File: src/rtl/irrigacao_zonas.sv
// irrigacao_zonas: multi-zone irrigation controller, top-level block of the irrigation board.
//   Every sensor goes through a 2-FF synchroniser and a debounce counter. The debounced values
//   feed a tank fill-valve FSM with fill timeout and sticky fault, one drip/sprinkler FSM per zone
//   with a minimum run time and a concurrency limit, and one 7-segment display.
// Ports:
//   Clock, Reset        rising-edge clock, synchronous active-high reset
//   UmidadeSolo[Z]      per-zone soil humidity, 1 = wet (0 = zone wants water)
//   UmidadeAr           air humidity, 1 = humid
//   Temperatura         1 = hot
//   High/Medium/Low     tank level sensors, code {High,Medium,Low}
//   ChaveSeletora       display select, 0 = tank level, 1 = zone scan
//   Gotejamento[Z]      drip valves
//   Aspersao[Z]         sprinkler valves
//   ValvulaEntrada      tank fill valve
//   Erro                sticky fault (invalid level code or fill timeout)
//   Alarme              Erro or tank below Low
//   Segmentos           {g,f,e,d,c,b,a}, active high
//   ZonaDisplay         zone shown in scan mode, 0 in tank mode

// One zone: idle / drip / sprinkler with a minimum-run timer.
module irrigacao_zona #(
  parameter int TEMPO_MIN = 1000
) (
  input  logic clk,
  input  logic rst,
  input  logic start,      // grant from the top-level arbiter
  input  logic modo_asp,   // 1 = sprinkler, sampled only at start
  input  logic forca_off,  // alarm: abort the run regardless of the timer
  input  logic molhado,    // debounced soil sensor, 1 = wet
  output logic ativa,
  output logic gotej,
  output logic asperg,
  output logic gotej_nxt,
  output logic asperg_nxt
);
  typedef enum logic [1:0] {OCIOSA, GOTEJANDO, ASPERGINDO} zona_t;
  localparam int TW = $clog2(TEMPO_MIN + 1);

  zona_t          estado, estado_nxt;
  logic [TW-1:0]  timer, timer_nxt;

  always_ff @(posedge clk) begin
    if (rst) begin
      estado <= OCIOSA;
      timer  <= '0;
    end else begin
      estado <= estado_nxt;
      timer  <= timer_nxt;
    end
  end

  always_comb begin
    estado_nxt = estado;
    timer_nxt  = timer;
    case (estado)
      OCIOSA: begin
        if (start) begin
          estado_nxt = modo_asp ? ASPERGINDO : GOTEJANDO;
          timer_nxt  = TW'(TEMPO_MIN);
        end
      end
      GOTEJANDO, ASPERGINDO: begin
        if (forca_off) begin
          estado_nxt = OCIOSA;
          timer_nxt  = '0;
        end else if (timer == '0 && molhado) begin
          estado_nxt = OCIOSA;
        end else if (timer != '0) begin
          timer_nxt = timer - 1'b1;
        end
      end
      default: begin
        estado_nxt = OCIOSA;
        timer_nxt  = '0;
      end
    endcase
  end

  assign ativa      = (estado != OCIOSA);
  assign gotej      = (estado == GOTEJANDO);
  assign asperg     = (estado == ASPERGINDO);
  assign gotej_nxt  = (estado_nxt == GOTEJANDO);
  assign asperg_nxt = (estado_nxt == ASPERGINDO);
endmodule

module irrigacao_zonas #(
  parameter int ZONAS       = 4,
  parameter int MAX_ATIVAS  = 2,
  parameter int DEBOUNCE    = 16,
  parameter int TEMPO_MIN   = 1000,
  parameter int TIMEOUT_ENC = 50000,
  parameter int DIV_DISPLAY = 5000
) (
  input  logic             Clock,
  input  logic             Reset,
  input  logic [ZONAS-1:0] UmidadeSolo,
  input  logic             UmidadeAr,
  input  logic             Temperatura,
  input  logic             High,
  input  logic             Medium,
  input  logic             Low,
  input  logic             ChaveSeletora,
  output logic [ZONAS-1:0] Gotejamento,
  output logic [ZONAS-1:0] Aspersao,
  output logic             ValvulaEntrada,
  output logic             Erro,
  output logic             Alarme,
  output logic [6:0]       Segmentos,
  output logic [2:0]       ZonaDisplay
);
  // Input bundle layout: {ChaveSeletora, Low, Medium, High, Temperatura, UmidadeAr, UmidadeSolo}
  localparam int NIN     = ZONAS + 6;
  localparam int I_AR    = ZONAS;
  localparam int I_TEMP  = ZONAS + 1;
  localparam int I_HIGH  = ZONAS + 2;
  localparam int I_MED   = ZONAS + 3;
  localparam int I_LOW   = ZONAS + 4;
  localparam int I_CHAVE = ZONAS + 5;
  // Sensors come out of reset reading "full tank, wet soil, humid, hot" so nothing
  // starts or alarms before real readings have been debounced. The switch starts in tank mode.
  localparam logic [NIN-1:0] RST_VAL = {1'b0, 5'b11111, {ZONAS{1'b1}}};

  localparam int DW  = $clog2(DEBOUNCE + 1);
  localparam int TW  = $clog2(TIMEOUT_ENC + 1);
  localparam int DVW = $clog2(DIV_DISPLAY + 1);

  localparam logic [6:0] SEG_E    = 7'b1111001;
  localparam logic [6:0] SEG_H    = 7'b1110110;
  localparam logic [6:0] SEG_N    = 7'b1010100;
  localparam logic [6:0] SEG_L    = 7'b0111000;
  localparam logic [6:0] SEG_ZERO = 7'b0111111;
  localparam logic [6:0] SEG_G    = 7'b0111101;
  localparam logic [6:0] SEG_A    = 7'b1110111;
  localparam logic [6:0] SEG_DASH = 7'b1000000;

  typedef enum logic [1:0] {ESPERA, ENCHENDO, FALHA} tanque_t;

  // ---------------- synchroniser + debounce ----------------
  logic [NIN-1:0]         bruto, sinc1, sinc2, deb;
  logic [NIN-1:0][DW-1:0] cnt;

  assign bruto = {ChaveSeletora, Low, Medium, High, Temperatura, UmidadeAr, UmidadeSolo};

  // deb only follows sinc2 after DEBOUNCE consecutive cycles of disagreement;
  // any cycle of agreement restarts the count.
  always_ff @(posedge Clock) begin
    if (Reset) begin
      sinc1 <= RST_VAL;
      sinc2 <= RST_VAL;
      deb   <= RST_VAL;
      cnt   <= '0;
    end else begin
      sinc1 <= bruto;
      sinc2 <= sinc1;
      for (int b = 0; b < NIN; b++) begin
        if (sinc2[b] == deb[b]) begin
          cnt[b] <= '0;
        end else if (cnt[b] == DW'(DEBOUNCE - 1)) begin
          deb[b] <= sinc2[b];
          cnt[b] <= '0;
        end else begin
          cnt[b] <= cnt[b] + 1'b1;
        end
      end
    end
  end

  logic [ZONAS-1:0] solo;
  logic             ar, temp, alto, medio, baixo, chave;
  logic [2:0]       nivel;
  logic             nivel_ok;

  assign solo  = deb[ZONAS-1:0];
  assign ar    = deb[I_AR];
  assign temp  = deb[I_TEMP];
  assign alto  = deb[I_HIGH];
  assign medio = deb[I_MED];
  assign baixo = deb[I_LOW];
  assign chave = deb[I_CHAVE];
  assign nivel = {alto, medio, baixo};

  always_comb begin
    case (nivel)
      3'b000, 3'b001, 3'b011, 3'b111: nivel_ok = 1'b1;
      default:                        nivel_ok = 1'b0;
    endcase
  end

  // ---------------- tank FSM ----------------
  tanque_t       tanque, tanque_nxt;
  logic [TW-1:0] t_enc, t_enc_nxt;
  logic          falha_nxt, alarme_nxt;

  always_ff @(posedge Clock) begin
    if (Reset) begin
      tanque <= ESPERA;
      t_enc  <= '0;
    end else begin
      tanque <= tanque_nxt;
      t_enc  <= t_enc_nxt;
    end
  end

  // ENCHENDO lasts at most TIMEOUT_ENC cycles; reaching High wins over the timeout
  // because it is tested first.
  always_comb begin
    tanque_nxt = tanque;
    t_enc_nxt  = t_enc;
    case (tanque)
      ESPERA: begin
        if (!nivel_ok) begin
          tanque_nxt = FALHA;
        end else if (!medio) begin
          tanque_nxt = ENCHENDO;
          t_enc_nxt  = '0;
        end
      end
      ENCHENDO: begin
        if (!nivel_ok)                          tanque_nxt = FALHA;
        else if (alto)                          tanque_nxt = ESPERA;
        else if (t_enc == TW'(TIMEOUT_ENC - 1)) tanque_nxt = FALHA;
        else                                    t_enc_nxt  = t_enc + 1'b1;
      end
      FALHA:   tanque_nxt = FALHA;
      default: tanque_nxt = FALHA;
    endcase
  end

  // Alarm is evaluated on the same debounced sample as the tank FSM so the zones
  // shut off on the same edge that Erro/Alarme rise.
  assign falha_nxt  = (tanque_nxt == FALHA);
  assign alarme_nxt = falha_nxt | ~baixo;

  assign ValvulaEntrada = (tanque == ENCHENDO);
  assign Erro           = (tanque == FALHA);

  always_ff @(posedge Clock) begin
    if (Reset) Alarme <= 1'b0;
    else       Alarme <= alarme_nxt;
  end

  // ---------------- zone arbitration + zone FSMs ----------------
  logic [ZONAS-1:0] ativa, inicio, gotej_nxt, asperg_nxt;
  logic [3:0]       ativos;
  logic             concedido;
  logic             modo_asp;

  assign modo_asp = ~ar | (medio & ~temp);

  // At most one grant per cycle, lowest index first. The count uses the current
  // states, so a zone finishing this cycle frees its slot only on the next one.
  always_comb begin
    ativos    = '0;
    inicio    = '0;
    concedido = 1'b0;
    for (int z = 0; z < ZONAS; z++) ativos = ativos + 4'(ativa[z]);
    for (int z = 0; z < ZONAS; z++) begin
      if (!concedido && !ativa[z] && !solo[z] && !alarme_nxt &&
          ativos < 4'(MAX_ATIVAS)) begin
        inicio[z] = 1'b1;
        concedido = 1'b1;
      end
    end
  end

  for (genvar z = 0; z < ZONAS; z++) begin : g_zona
    irrigacao_zona #(.TEMPO_MIN(TEMPO_MIN)) u_zona (
      .clk        (Clock),
      .rst        (Reset),
      .start      (inicio[z]),
      .modo_asp   (modo_asp),
      .forca_off  (alarme_nxt),
      .molhado    (solo[z]),
      .ativa      (ativa[z]),
      .gotej      (Gotejamento[z]),
      .asperg     (Aspersao[z]),
      .gotej_nxt  (gotej_nxt[z]),
      .asperg_nxt (asperg_nxt[z])
    );
  end

  // ---------------- display ----------------
  logic [DVW-1:0] div, div_nxt;
  logic [2:0]     idx, idx_nxt;
  logic [7:0]     gotej_pad, asperg_pad;
  logic [6:0]     seg_nxt;

  assign gotej_pad  = 8'(gotej_nxt);
  assign asperg_pad = 8'(asperg_nxt);

  // Leaving scan mode parks the scan at zone 0, so every entry into scan mode restarts there.
  always_comb begin
    div_nxt = div;
    idx_nxt = idx;
    if (!chave) begin
      div_nxt = '0;
      idx_nxt = '0;
    end else if (div == DVW'(DIV_DISPLAY - 1)) begin
      div_nxt = '0;
      idx_nxt = (idx == 3'(ZONAS - 1)) ? 3'd0 : idx + 3'd1;
    end else begin
      div_nxt = div + 1'b1;
    end
  end

  // Display is built from next-state values so it changes on the same edge as the valves.
  always_comb begin
    seg_nxt = SEG_E;
    if (chave) begin
      if (gotej_pad[idx_nxt])       seg_nxt = SEG_G;
      else if (asperg_pad[idx_nxt]) seg_nxt = SEG_A;
      else                          seg_nxt = SEG_DASH;
    end else if (!falha_nxt) begin
      case (nivel)
        3'b111:  seg_nxt = SEG_H;
        3'b011:  seg_nxt = SEG_N;
        3'b001:  seg_nxt = SEG_L;
        3'b000:  seg_nxt = SEG_ZERO;
        default: seg_nxt = SEG_E;
      endcase
    end
  end

  always_ff @(posedge Clock) begin
    if (Reset) begin
      div         <= '0;
      idx         <= '0;
      Segmentos   <= '0;
      ZonaDisplay <= '0;
    end else begin
      div         <= div_nxt;
      idx         <= idx_nxt;
      Segmentos   <= seg_nxt;
      ZonaDisplay <= chave ? idx_nxt : 3'd0;
    end
  end
endmodule
File: config.mk
export PLATFORM = asap7
export DESIGN_NAME = irrigacao_zonas
export DESIGN_NICKNAME = d
export VERILOG_FILES = /design/src/rtl/irrigacao_zonas.sv
export SDC_FILE = /design/constraint.sdc
export NUM_CORES = 1
export LEC_CHECK = 0
export BUFFER_PORTS_ARGS = -buffer_cell BUFx2_ASAP7_75t_R
export CORE_ASPECT_RATIO = 0.9
export CORE_MARGIN = 1
export CORE_UTILIZATION = 55
export CORNER = TC
export DETAILED_ROUTE_END_ITERATION = 12
export GPL_TIMING_DRIVEN = 0
export PLACE_DENSITY_LB_ADDON = 0.15
export SKIP_LAST_GASP = 1
export SYNTH_ARGS = -nofsm -noshare
export SYNTH_HDL_FRONTEND = slang
export SYNTH_SLANG_ARGS = --single-unit
File: constraint.sdc
# times in ps, capacitances in fF
create_clock -name Clock -period 1160 [get_ports Clock]
set_clock_uncertainty 5 [all_clocks]
set_input_delay 174 -clock Clock [delete_from_list [all_inputs] [get_ports Clock]]
set_output_delay 174 -clock Clock [all_outputs]
set_load 10 [all_outputs]
==> results of run 1 <==
[power by group]
group	total (W)	internal (W)	switching, W
sequential	0.000178	0.000177	0.00000104
combinational	0.00000974	0.00000366	0.00000599
clock	0.000170	0.0000873	0.0000828
[logic make-up after synthesis]
family          Yosys count  share of synthesized area, %
xor+xnor                 25                          3.33
flops                   173                          41.8
buf+inv                 129                          6.03
simple gates            400                          30.1
fa+ha+maj                 2                         0.218
compound gates          202                          18.5
[critical path: stages (launching register included)]
cell                  delay, ps
DFFHQNx1_ASAP7_75t_R         71
OR4x1_ASAP7_75t_R            46
BUFx6f_ASAP7_75t_R           23
OR5x1_ASAP7_75t_R            55
OR4x1_ASAP7_75t_R            42
BUFx6f_ASAP7_75t_R           23
OA211x2_ASAP7_75t_R          49
AO21x2_ASAP7_75t_R           34
BUFx6f_ASAP7_75t_R           23
NOR2x2_ASAP7_75t_R           24
AND3x1_ASAP7_75t_R           28
OA21x2_ASAP7_75t_R           21
[layer usage]
layer	global-route usage, %	vias up
M7	0	-
M6	0	0
M5	1.85	0
M4	2.19	42
M3	17.9	301
M2	22.6	4347
M1	-	3274
[cells in the mapped netlist, types with 2 or more instances]
library cell          instances  area share [%]
OA21x2_ASAP7_75t_R           47             4.0
OR4x1_ASAP7_75t_R            17             1.4
OA31x2_ASAP7_75t_R            2            0.36
OA211x2_ASAP7_75t_R          11             1.1
AND4x1_ASAP7_75t_R           15             1.3
OAI21x1_ASAP7_75t_R          38             3.7
AND5x1_ASAP7_75t_R            5            0.48
DFFHQNx1_ASAP7_75t_R        173              42
AND3x1_ASAP7_75t_R          100             7.3
AO32x1_ASAP7_75t_R            9            0.87
AOI22x1_ASAP7_75t_R           4            0.48
BUFx6f_ASAP7_75t_R            3            0.36
INVx1_ASAP7_75t_R            81             2.9
XOR2x2_ASAP7_75t_R           23             3.1
OR5x1_ASAP7_75t_R             3            0.29
MAJx2_ASAP7_75t_R             2            0.22
NOR3x1_ASAP7_75t_R            3            0.40
NAND2x1_ASAP7_75t_R          69             5.0
NAND3x1_ASAP7_75t_R           4            0.53
OR2x2_ASAP7_75t_R            43             3.1
AOI21x1_ASAP7_75t_R          39             3.8
AO21x1_ASAP7_75t_R           43             3.1
AOI211x1_ASAP7_75t_R          2            0.29
OR3x1_ASAP7_75t_R            52             3.8
BUFx2_ASAP7_75t_R            44             2.7
NOR2x1_ASAP7_75t_R           39             2.8
AND2x2_ASAP7_75t_R           49             3.6
XNOR2x2_ASAP7_75t_R           2            0.27
[layout make-up]
type | instances | area, um^2
flip-flops and latches | 173 | 50.4
multi-input cells | 629 | 62.8
clock inverters | 13 | 2.54
plain buffers | 48 | 3.73
repair buffers | 31 | 2.26
inverters | 81 | 3.54
fillers | 1134 | 81.6
well taps | 102 | 2.97
clock buffers | 19 | 4.24
[cells in the final DEF, fill, tap and decap left out, types with 4 or more instances in the layout]
cell type / count
INVx8_ASAP7_75t_R: 5
AO32x1_ASAP7_75t_R: 9
AND5x1_ASAP7_75t_R: 5
OAI21x1_ASAP7_75t_R: 38
AO21x1_ASAP7_75t_R: 43
NAND2x1_ASAP7_75t_R: 69
NOR2x1_ASAP7_75t_R: 39
XOR2x2_ASAP7_75t_R: 23
BUFx10_ASAP7_75t_R: 16
AOI22x1_ASAP7_75t_R: 4
OR2x2_ASAP7_75t_R: 43
OR3x1_ASAP7_75t_R: 52
AND2x2_ASAP7_75t_R: 49
OA211x2_ASAP7_75t_R: 11
OA21x2_ASAP7_75t_R: 47
DFFHQNx1_ASAP7_75t_R: 173
BUFx2_ASAP7_75t_R: 75
AND3x1_ASAP7_75t_R: 100
INVx1_ASAP7_75t_R: 81
OR4x1_ASAP7_75t_R: 17
AOI21x1_ASAP7_75t_R: 39
NAND3x1_ASAP7_75t_R: 4
AND4x1_ASAP7_75t_R: 15
[path summary, 6_finish.rpt]
path,start,depth (start not counted),endpoint,slack [ps]
worst max-delay path,t_enc[0],11,g_zona[3].u_zona.timer[1],693
worst min-delay path,sinc1[3],1,sinc2[3],38
worst max register to register,t_enc[0],11,g_zona[3].u_zona.timer[1],693
worst min register to register,sinc1[3],1,sinc2[3],38
[sequential cells by signal, indices dropped and copies added, names as in the netlist]
name	flops
t_enc	16
tanque	2
sinc1	10
cnt	50
sinc2	10
idx	3
ZonaDisplay	3
g_zona.u_zona.timer	40
Segmentos	7
deb	10
Alarme	1
g_zona.u_zona.estado	8
div	13
[through the flow]
stage	area [um^2]	utilization [%]
2_1_floorplan	121	-
3_3_place_gp	126	58.7
3_5_place_dp	126	58.7
4_1_cts	133	61.9
5_1_grt	133	61.9
6_report	133	61.9
==> results summary, run 1 <==
The quantity of I/O buffers inserted on ports came out at 31. For this block, the via count after detailed routing is 7,964. Among all flip-flop cells after synthesis, the most frequent one is DFFHQNx1_ASAP7_75t_R. In this run the top signal layer used is M5.

After routing, the total negative slack on setup checks comes to 0 ps. The share of the Yosys chip area taken by registers is 41.8%. The average detailed-routed wire length per instance is between 1.5 and 2 um. The clock sink count came out at 173. The worst slew slack as a fraction of its limit came out at between 70% and 80%. The number of design-rule violations left by the first detailed-router iteration came out at 207. The post-synthesis cell type count is 37. The largest vdd supply drop is between 0.001 and 0.0015 V. The required time reported for the critical path endpoint is between 1000 and 1500 ps.

Across the run, the number of max-cap violations was 0. Summed over all layers, the global routing overflow is 0. For this run, the post-layout net count is slightly below 1,000.

For this run, the number of Yosys warnings is 1. The amount of wire on M3 after detailed routing is between 1 and 1.5 mm. In the synthesized netlist the async set-or-reset flop fraction comes to 0%.

Setup repair after global routing left no endpoint under its margin. The non-filler instance count after layout is approximately 1,100. After clock tree synthesis, the setup repair step added 0 buffers. The M4 routed wirelength is ~140 um. The worst hold path belongs to the class reg2reg. Across all setup checks in the final design, the least slack found is between 600 and 700 ps. The number of register bits inferred by synthesis is roughly 170. The pin count of the biggest net entering global routing is 20. The total detailed-routing wirelength came out at roughly 2.1 mm. The detailed-placement wirelength estimate came out at 1.50 mm.

The arrival time at the worst endpoint is about 530 ps. After layout, the worst path uses between 40% and 50% of the clock period. The clock latency at the later pin of the worst-skew pair came out at around 90 ps. For this run, the top clock speed supported by timing is roughly 2100 MHz.

TritonCTS built the clock tree. The number of buffers inserted by hold repair at cts is 0. In this run the worst path has a maximum fanout of 10.

The minimum period implied by the final worst setup slack came out at 467 ps. The total placed cells including tap cells is between 1,000 and 1,500. The total I/O pin count is 33. The maximum buffer depth of the clock tree is 2.

The number of nets produced by synthesis is ~940. For the pin with the worst max-slew slack, the measured transition is approximately 96 ps. The number of global-route vias before repair is between 7,000 and 8,000.

The initial utilization of the core area, before any placement, comes to roughly 56%. The chip width is 17.6 um. The routed via count divided by cell count came out at 7.27. The number of optimization iterations in the first detailed-route pass is 3. The area enclosed by the die boundary is between 200 and 300 um^2.

The die height came out at ~16 um. The area growth from synthesis to layout is 9.96%. The flow ran to the end, and the final reports show no timing, DRC or antenna violations. Clock-pin slew was measured on the worst setup and hold paths at 21 ps. The routability congestion estimate from global placement is roughly 0.55.

The cell area after synthesis came out at between 100 and 150 um^2. For this run, design rule violations remaining after detail routing come to 0. The ratio of cells with drive above 1 in the final layout came out at between 20% and 30%. The worst setup path is captured at a flip-flop. In this run the mean area of a mapped cell was approximately 0.13 um^2.

The number of rows in the core area is 51. The worst setup slack before clock tree synthesis came out at about 700 ps. STA classifies the critical path startpoint as a flip-flop.

By startpoint and endpoint, the worst setup path is classified as reg2reg. The number of endpoints failing setup at the final stage came out at 0. The design draws 0.000358 W. The final-report hold violation count came out at 0. The max-slew violation count was 0. The power per cell area is roughly 2700 nW/um^2.

The number of clock buffers inserted by TritonCTS came out at 17. The first-pass GRT wire length came out at 3.37 mm. The count of cells resized by post-cts repair is 0. The global-route usage over all layers came out at 9.12%. The remaining number of nets flagged by the antenna check after routing came out at 0. Synthesis produced roughly 930 cells.

The leakage power came out at 134 nW. The H-tree depth is 4. In the final routing, the length of wire on M2 measures about 900 um. The number of diodes added for antenna fixing is 0. The floorplan core area is around 210 um^2. The cell sitting at the root of the clock tree is a BUFx4_ASAP7_75t_R.

The minimum hold slack is between 30 and 40 ps.
(Power assumes the default switching activity.)
==> run 2: changes to the inputs <==
- clock period: 1160 -> 486 ps (I/O delays scaled with it)
==> run 2 against run 1 <==
  * Maximum frequency up 0.57%
  * Hold slack worse by 21 ps
  * Flip-flop and latch count unchanged
  * Sequential share of layout area down 0.21 points
  * Via count up 0.14%
  * Combinational power rose to 2.5 times the previous value
  * Register-to-register slack worse by 670 ps
  * Core utilization up 0.34 points
  * Critical endpoint unchanged
==> results summary, run 2 (synthesis gave the netlist of run 1 again) <==
The run finished with clean final reports. The final-report hold violation count is 0. The critical path in this run is classified as reg2reg. The worst path uses 95.5% of the clock period. The first-pass GRT wire length is 3.37 mm. Row generation in the floorplan step produced between 50 and 60 rows. The tightest hold path in the finished design has a slack of ~17 ps. The largest vdd supply drop is 0.00287 V.

In the layout the commonest cells are 173 x DFFHQNx1_ASAP7_75t_R, 100 x AND3x1_ASAP7_75t_R, 85 x BUFx2_ASAP7_75t_R. TritonCTS built the clock tree. The longest clock path from root to sink contains 2 buffers. The area added between synthesis and finish is 10.6%.

The number of flip-flops in the largest register came out at 50. The library cell used most frequently in the layout, excluding fill and tap cells, is DFFHQNx1_ASAP7_75t_R. The area enclosed by the die boundary came out at between 200 and 300 um^2. The number of global-route vias before repair is 7,236. The chip width came out at 17.6 um.

The total grt overflow came out at 0. The maximum clock frequency is 2160 MHz. The worst slew slack as a fraction of its limit is a little over two thirds. Pin placement for this block handled 33 I/O pins. The detailed router placed about 8,000 vias in this run. The clock tree root buffer cell is BUFx4_ASAP7_75t_R.

In this run the worst hold path is classified as in2reg. Counting flops per register, the top entry is cnt. The number of diodes added for antenna fixing came out at 0.

The floorplan core area came out at around 210 um^2. Cells with a size suffix above 1 make up 30.5% of the layout. The clock latency at the later pin of the worst-skew pair is 89 ps. The floorplan step set the die height to approximately 16 um. The largest fanout on the critical path came out at 10. The routed design could run at a clock period as short as between 400 and 500 ps.

The global-route usage over all layers came out at 9.13%. The routability congestion estimate from global placement came out at about 0.55. After detailed routing, the number of vias per cell comes to between 7 and 8. For this block, the routed nets add up to approximately 2.1 mm of wire. For the worst setup path, the data arrival time is approximately 530 ps.

The worst setup path is launched from a flip-flop. The depth of the worst hold-timing path came out at 3. The total number of nets in the final design came out at ~1,000.

After detailed routing, the number of remaining DRC violations is 0. The max-slew violation count is 0. The sum of negative setup slack is 0 ps. The number of endpoints failing setup at the final stage came out at 0. The transition at the pin with the smallest max-transition slack came out at around 95 ps.

The required time reported for the critical path endpoint is between 500 and 600 ps. The average detailed-routed wire length per instance is approximately 1.9 um. The fill cell instance count of the final layout came out at 1,133. The tool flagged a number of max-cap violations equal to 0.

The H-tree depth came out at 4. Total power for the finished layout comes to roughly 0.00086 W. Buffers placed on the I/O ports in this run total 31. In this run the remaining antenna-violating nets after routing total 0.

Entering global routing, the biggest net connects 20 pins. In this run the static leakage power is approximately 130 nW. The largest registers in the layout are cnt: 50 flops, g_zona.u_zona.timer: 40 flops, t_enc: 16 flops. The detailed-placement wirelength estimate is approximately 1.5 mm.

The power per cell area came out at around 6400 nW/um^2. The total setup buffers inserted after CTS is 0. The clock slew at the register clock pins of the worst setup and hold paths is between 20 and 25 ps. The number of design-rule violations left by the first detailed-router iteration is between 200 and 250. The number of clock buffers inserted by TritonCTS came out at 17. The worst setup path is captured at a flip-flop. Setup repair after global routing left no endpoint under its margin. The clock net in this run drives a total of approximately 170 sinks. The count of cells along the worst register-to-register path is 11.

The starting density of the core is a little under three fifths. The number of optimization iterations in the first detailed-route pass came out at 4.
run 2: cell types whose count changed in the layout (fill, tap and decap cells not counted), sizes merged:
cell and change:
BUF +10
run 2: worst paths after layout:
| check | startpoint | to | slack (ps) |
|---|---|---|---|
| setup reg to reg | t_enc[0] | g_zona[3].u_zona.timer[1] | 22 |
| hold reg to reg | sinc1[3] | sinc2[3] | 38 |
| setup / recovery | t_enc[0] | g_zona[3].u_zona.timer[1] | 22 |
| hold / removal | High | sinc1[6] | 17 |
run 2: power breakdown:
group,internal [W],total [W],switching (W)
Combinational,0.00000975,0.0000245,0.0000146
Sequential,0.000422,0.000425,0.00000248
Clock,0.000208,0.000406,0.000198
run 2: worst max-delay path, cell delays in order (launching register included):
cell and delay, ps:
DFFHQNx1_ASAP7_75t_R 71, OR4x1_ASAP7_75t_R 46, BUFx6f_ASAP7_75t_R 23, OR5x1_ASAP7_75t_R 55, OR4x1_ASAP7_75t_R 42, BUFx6f_ASAP7_75t_R 23, OA211x2_ASAP7_75t_R 48, AO21x2_ASAP7_75t_R 34
BUFx6f_ASAP7_75t_R 23, NOR2x2_ASAP7_75t_R 23, AND3x1_ASAP7_75t_R 28, OA21x2_ASAP7_75t_R 21
run 2: final cells by class:
class | count | area [um^2] | area share [%]
plain buffers | 48 | 3.73 | 2.80
repair buffers | 41 | 2.99 | 2.24
inverters | 81 | 3.54 | 2.66
clock inverters | 13 | 2.54 | 1.90
flip-flops and latches | 173 | 50.4 | 37.8
well taps | 102 | 2.97 | 2.23
clock buffers | 19 | 4.24 | 3.18
multi-input cells | 629 | 62.8 | 47.1
run 2: per-layer routing:
layer / share of wire [%] / track usage [%] / routed length, um / vias up
M7: 0 / 0 / 0 / -
M3: 48 / 17.9 / 1010 / 320
M2: 43 / 22.6 / 897 / 4316
M1: - / - / - / 3294
M4: 6.8 / 2.24 / 142 / 45
M5: 1.4 / 1.85 / 30 / 0
M6: 0 / 0 / 0 / 0
run 2: timing repair:
item | in CTS | in global routing
hold buffers | 5 | 5
endpoints found under the setup margin | 0 | 0
endpoints found under the hold margin | 5 | 5
resized for setup | 0 | 0
run 2: per-stage QoR:
step	instance area (um^2)	util, %	std cells	setup slack [ps]
floorplan	121	-	931	54.2
global placement	126	58.7	1064	29.5
detailed placement	126	58.7	1064	28.9
CTS	133	62.1	1101	27.0
global route	133	62.2	1106	11.5
finish	133	62.2	1106	22.0
==> run 3: changes to the inputs <==
- CTS_BUF_LIST: default -> BUFx4_ASAP7_75t_R
- CTS_CLUSTER_SIZE: default -> 40
- clock period: 486 -> 400 ps (I/O delays scaled with it)
==> run 3 against run 2 <==
  * Cell area increased by 0.72%
  * Sequential power increased by 21%
  * Via count increased by 1.6%
  * Non-clock buffer count increased by 28
  * Global-route usage increased by 0.096 points
  * Critical endpoint is now Segmentos[2]
  * Largest cell class unchanged
  * Largest power group unchanged
  * Highest routed layer unchanged
==> results summary, run 3 (synthesis gave the netlist of run 1 again) <==
The final cell area excluding filler cells came out at ~130 um^2. The clock tree root buffer cell is BUFx4_ASAP7_75t_R. The final layout contains between 1,000 and 1,500 nets. The transition at the pin with the smallest max-transition slack came out at 103 ps. At the end of routability-driven placement, the weighted congestion stood at between 0.5 and 0.6.

The clock sink count came out at 173. In this design, the largest share of critical-path delay is due to compound AO/OA/AOI/OAI gates. The arrival time at the worst endpoint came out at around 460 ps.

The number of endpoints failing setup at the final stage is 0. The largest fanout on the critical path came out at 9. The startpoint identified for the worst hold timing path is Medium. Leaving out fill and tap cells, the most frequent cell in the layout is DFFHQNx1_ASAP7_75t_R. The final-report hold violation count is 0. STA classifies the critical path startpoint as a flip-flop.

The minimum period implied by the final worst setup slack came out at 400 ps. The chip width is 17.6 um. The type of element capturing the critical path is a flip-flop. The repair_antennas step left the layout with diodes totalling 0. The largest registers in the layout are cnt: 50 flops, g_zona.u_zona.timer: 40 flops, t_enc: 16 flops. Setup repair after global routing could not meet its margin everywhere. The pin count of the biggest net entering global routing came out at 19. The worst slew slack as a fraction of its limit came out at 67.7%. The pre-antenna-repair detailed-routing pass consisted of 4 iterations. The maximum clock frequency is 2500 MHz. The worst register-to-register path ends at Segmentos[2]. The quantity of I/O buffers inserted on ports is 31. The number of global-route vias before repair is between 7,000 and 8,000. The startpoint of the worst register-to-register path is g_zona[2].u_zona.estado[1]. The leakage power is around 140 nW. The final routed DRC violation total is 0. The setup path with the least slack is of type reg2reg. The clock slew at the register clock pins of the worst setup and hold paths is 36 ps. The worst setup slack before clock tree synthesis came out at -42.9 ps. The critical path runs through a total of 8 cells.

After detailed routing, the number of vias per cell comes to 7.15. The flow ran to the end, and the final reports show no timing, DRC or antenna violations. The post-layout total power is roughly 0.00087 W. The total detailed-routing wirelength came out at 2.11 mm. The total grt overflow is 0. After detailed placement, the total cell area comes to 126 um^2.

The ratio of final minimum period to clock period is between 90% and 100%. TritonCTS built the clock tree. Traced cell by cell, the critical path runs through AND2x2 > MAJx2 > AO32x1 > OR4x1 > OA211x2 > OA33x2 > OA31x2 > NAND2x1.

The number of rows in the core area is 51. The clock latency at the later pin of the worst-skew pair is a little over 80 ps. The number of design-rule violations left by the first detailed-router iteration came out at around 150.

The die height is approximately 16 um. The max-slew violation count came to 0. The path with the worst hold slack has its endpoint at sinc1[7]. Across all register-to-register paths, the minimum setup slack is 0.3 ps. The H-tree depth is 4. The count of cells along the worst register-to-register path is 8. The die covers approximately 280 um^2. In the final layout, the share of cells above drive strength 1 is between 30% and 40%.

The depth of the worst hold-timing path came out at 3. The maximum buffer depth of the clock tree is 2. The number of buffer and inverter stages on the critical path came out at 0. The worst hold path belongs to the class in2reg. Among all stages on the critical path, the largest delay is contributed by DFFHQNx1_ASAP7_75t_R. The detailed-placement wirelength estimate came out at around 1.5 mm.

The post-layout worst setup margin came out at about 0.34 ps. The remaining number of nets flagged by the antenna check after routing is 0. The global-route usage over all layers came out at 9.22%. The total I/O pin count came out at 33.

The number of clock buffers inserted by TritonCTS came out at 17. The largest vdd supply drop is roughly 0.0035 V. The floorplan core area is ~210 um^2. The via count of the routed design is between 8,000 and 9,000. At the worst endpoint, the required time is 460 ps. The largest register by flop count is cnt. The area added between synthesis and finish came out at 11.4%. The reported max-cap violation count came out at 0. The minimum hold slack is between 7 and 8 ps. In the layout the commonest cells are 173 x DFFHQNx1_ASAP7_75t_R, 97 x AND3x1_ASAP7_75t_R, 80 x INVx1_ASAP7_75t_R. The starting density of the core is between 50% and 60%. The register with the most flip-flops in the layout has 50 of them. The power per cell area came out at ~6500 nW/um^2. The first-pass GRT wire length came out at 3.43 mm. The largest single stage delay on the critical path is about 72 ps.

After detailed routing, the average wire length per cell comes to approximately 1.9 um.
## run 3: how the worst max path moves through the flow
stage                                           from                   endpoint  slack [ps]
final                     g_zona[2].u_zona.estado[1]               Segmentos[2]         0.3
after global routing      g_zona[2].u_zona.estado[1]               Segmentos[2]          -5
after CTS                                   t_enc[1]  g_zona[3].u_zona.timer[8]         -14
after detailed placement                    t_enc[0]  g_zona[3].u_zona.timer[1]         -43
after global placement                      t_enc[0]  g_zona[3].u_zona.timer[1]         -43
after floorplan                             t_enc[0]  g_zona[3].u_zona.timer[1]         -18
## run 3: worst reg2reg max path: stages, from the launching register on
cell                  delay, ps
DFFHQNx1_ASAP7_75t_R         72
AND2x2_ASAP7_75t_R           47
MAJx2_ASAP7_75t_R            42
AO32x1_ASAP7_75t_R           48
OR4x1_ASAP7_75t_R            46
OA211x2_ASAP7_75t_R          36
OA33x2_ASAP7_75t_R           37
OA31x2_ASAP7_75t_R           36
NAND2x1_ASAP7_75t_R          18
## run 3: report_power, final
| part | internal, W | total [W] | leakage (nW) | switching, W |
|---|---|---|---|---|
| combinational | 0.0000120 | 0.0000301 | 95.6 | 0.0000180 |
| clock | 0.000105 | 0.000323 | 4.35 | 0.000218 |
| sequential | 0.000510 | 0.000513 | 37.9 | 0.00000290 |
| total | 0.000628 | 0.000867 | 138 | 0.000239 |
## run 3: metrics by stage
| stage | setup TNS (ps) | utilization, % | instances |
|---|---|---|---|
| 4_1_cts | -178 | 62.3 | 1125 |
| 3_5_place_dp | -569 | 58.7 | 1064 |
| 3_3_place_gp | -585 | 58.7 | 1064 |
| 6_report | 0 | 62.7 | 1134 |
| 2_1_floorplan | -40.9 | - | 931 |
| 5_1_grt | -27.7 | 62.7 | 1134 |
## run 3: timing repair
| item | in CTS | in global routing |
|---|---|---|
| hold buffers | 10 | 1 |
| cloned | 0 | 0 |
| endpoints found under the hold margin | 10 | 1 |
| setup buffers | 20 | 10 |
| resized for setup | 7 | 8 |
| endpoints found under the setup margin | 41 | 40 |
| pin swaps | 10 | 12 |
## run 3: routing by layer
layer	global-route usage, %	routed length [um]
M3	17.6	1030
M2	23.2	900
M6	0	0
M5	2.04	33
M7	0	0
M4	2.32	151
## run 3: layout make-up
cell class                      instances  area [um^2]
Fill cell                            1160         79.9
Multi-Input combinational cell        629         63.1
Sequential cell                       173         50.4
Timing Repair Buffer                   72         5.92
Buffer                                 45         3.57
Inverter                               81         3.56
Clock inverter                         15         2.97
Tap cell                              102         2.97
Clock buffer                           17         1.74
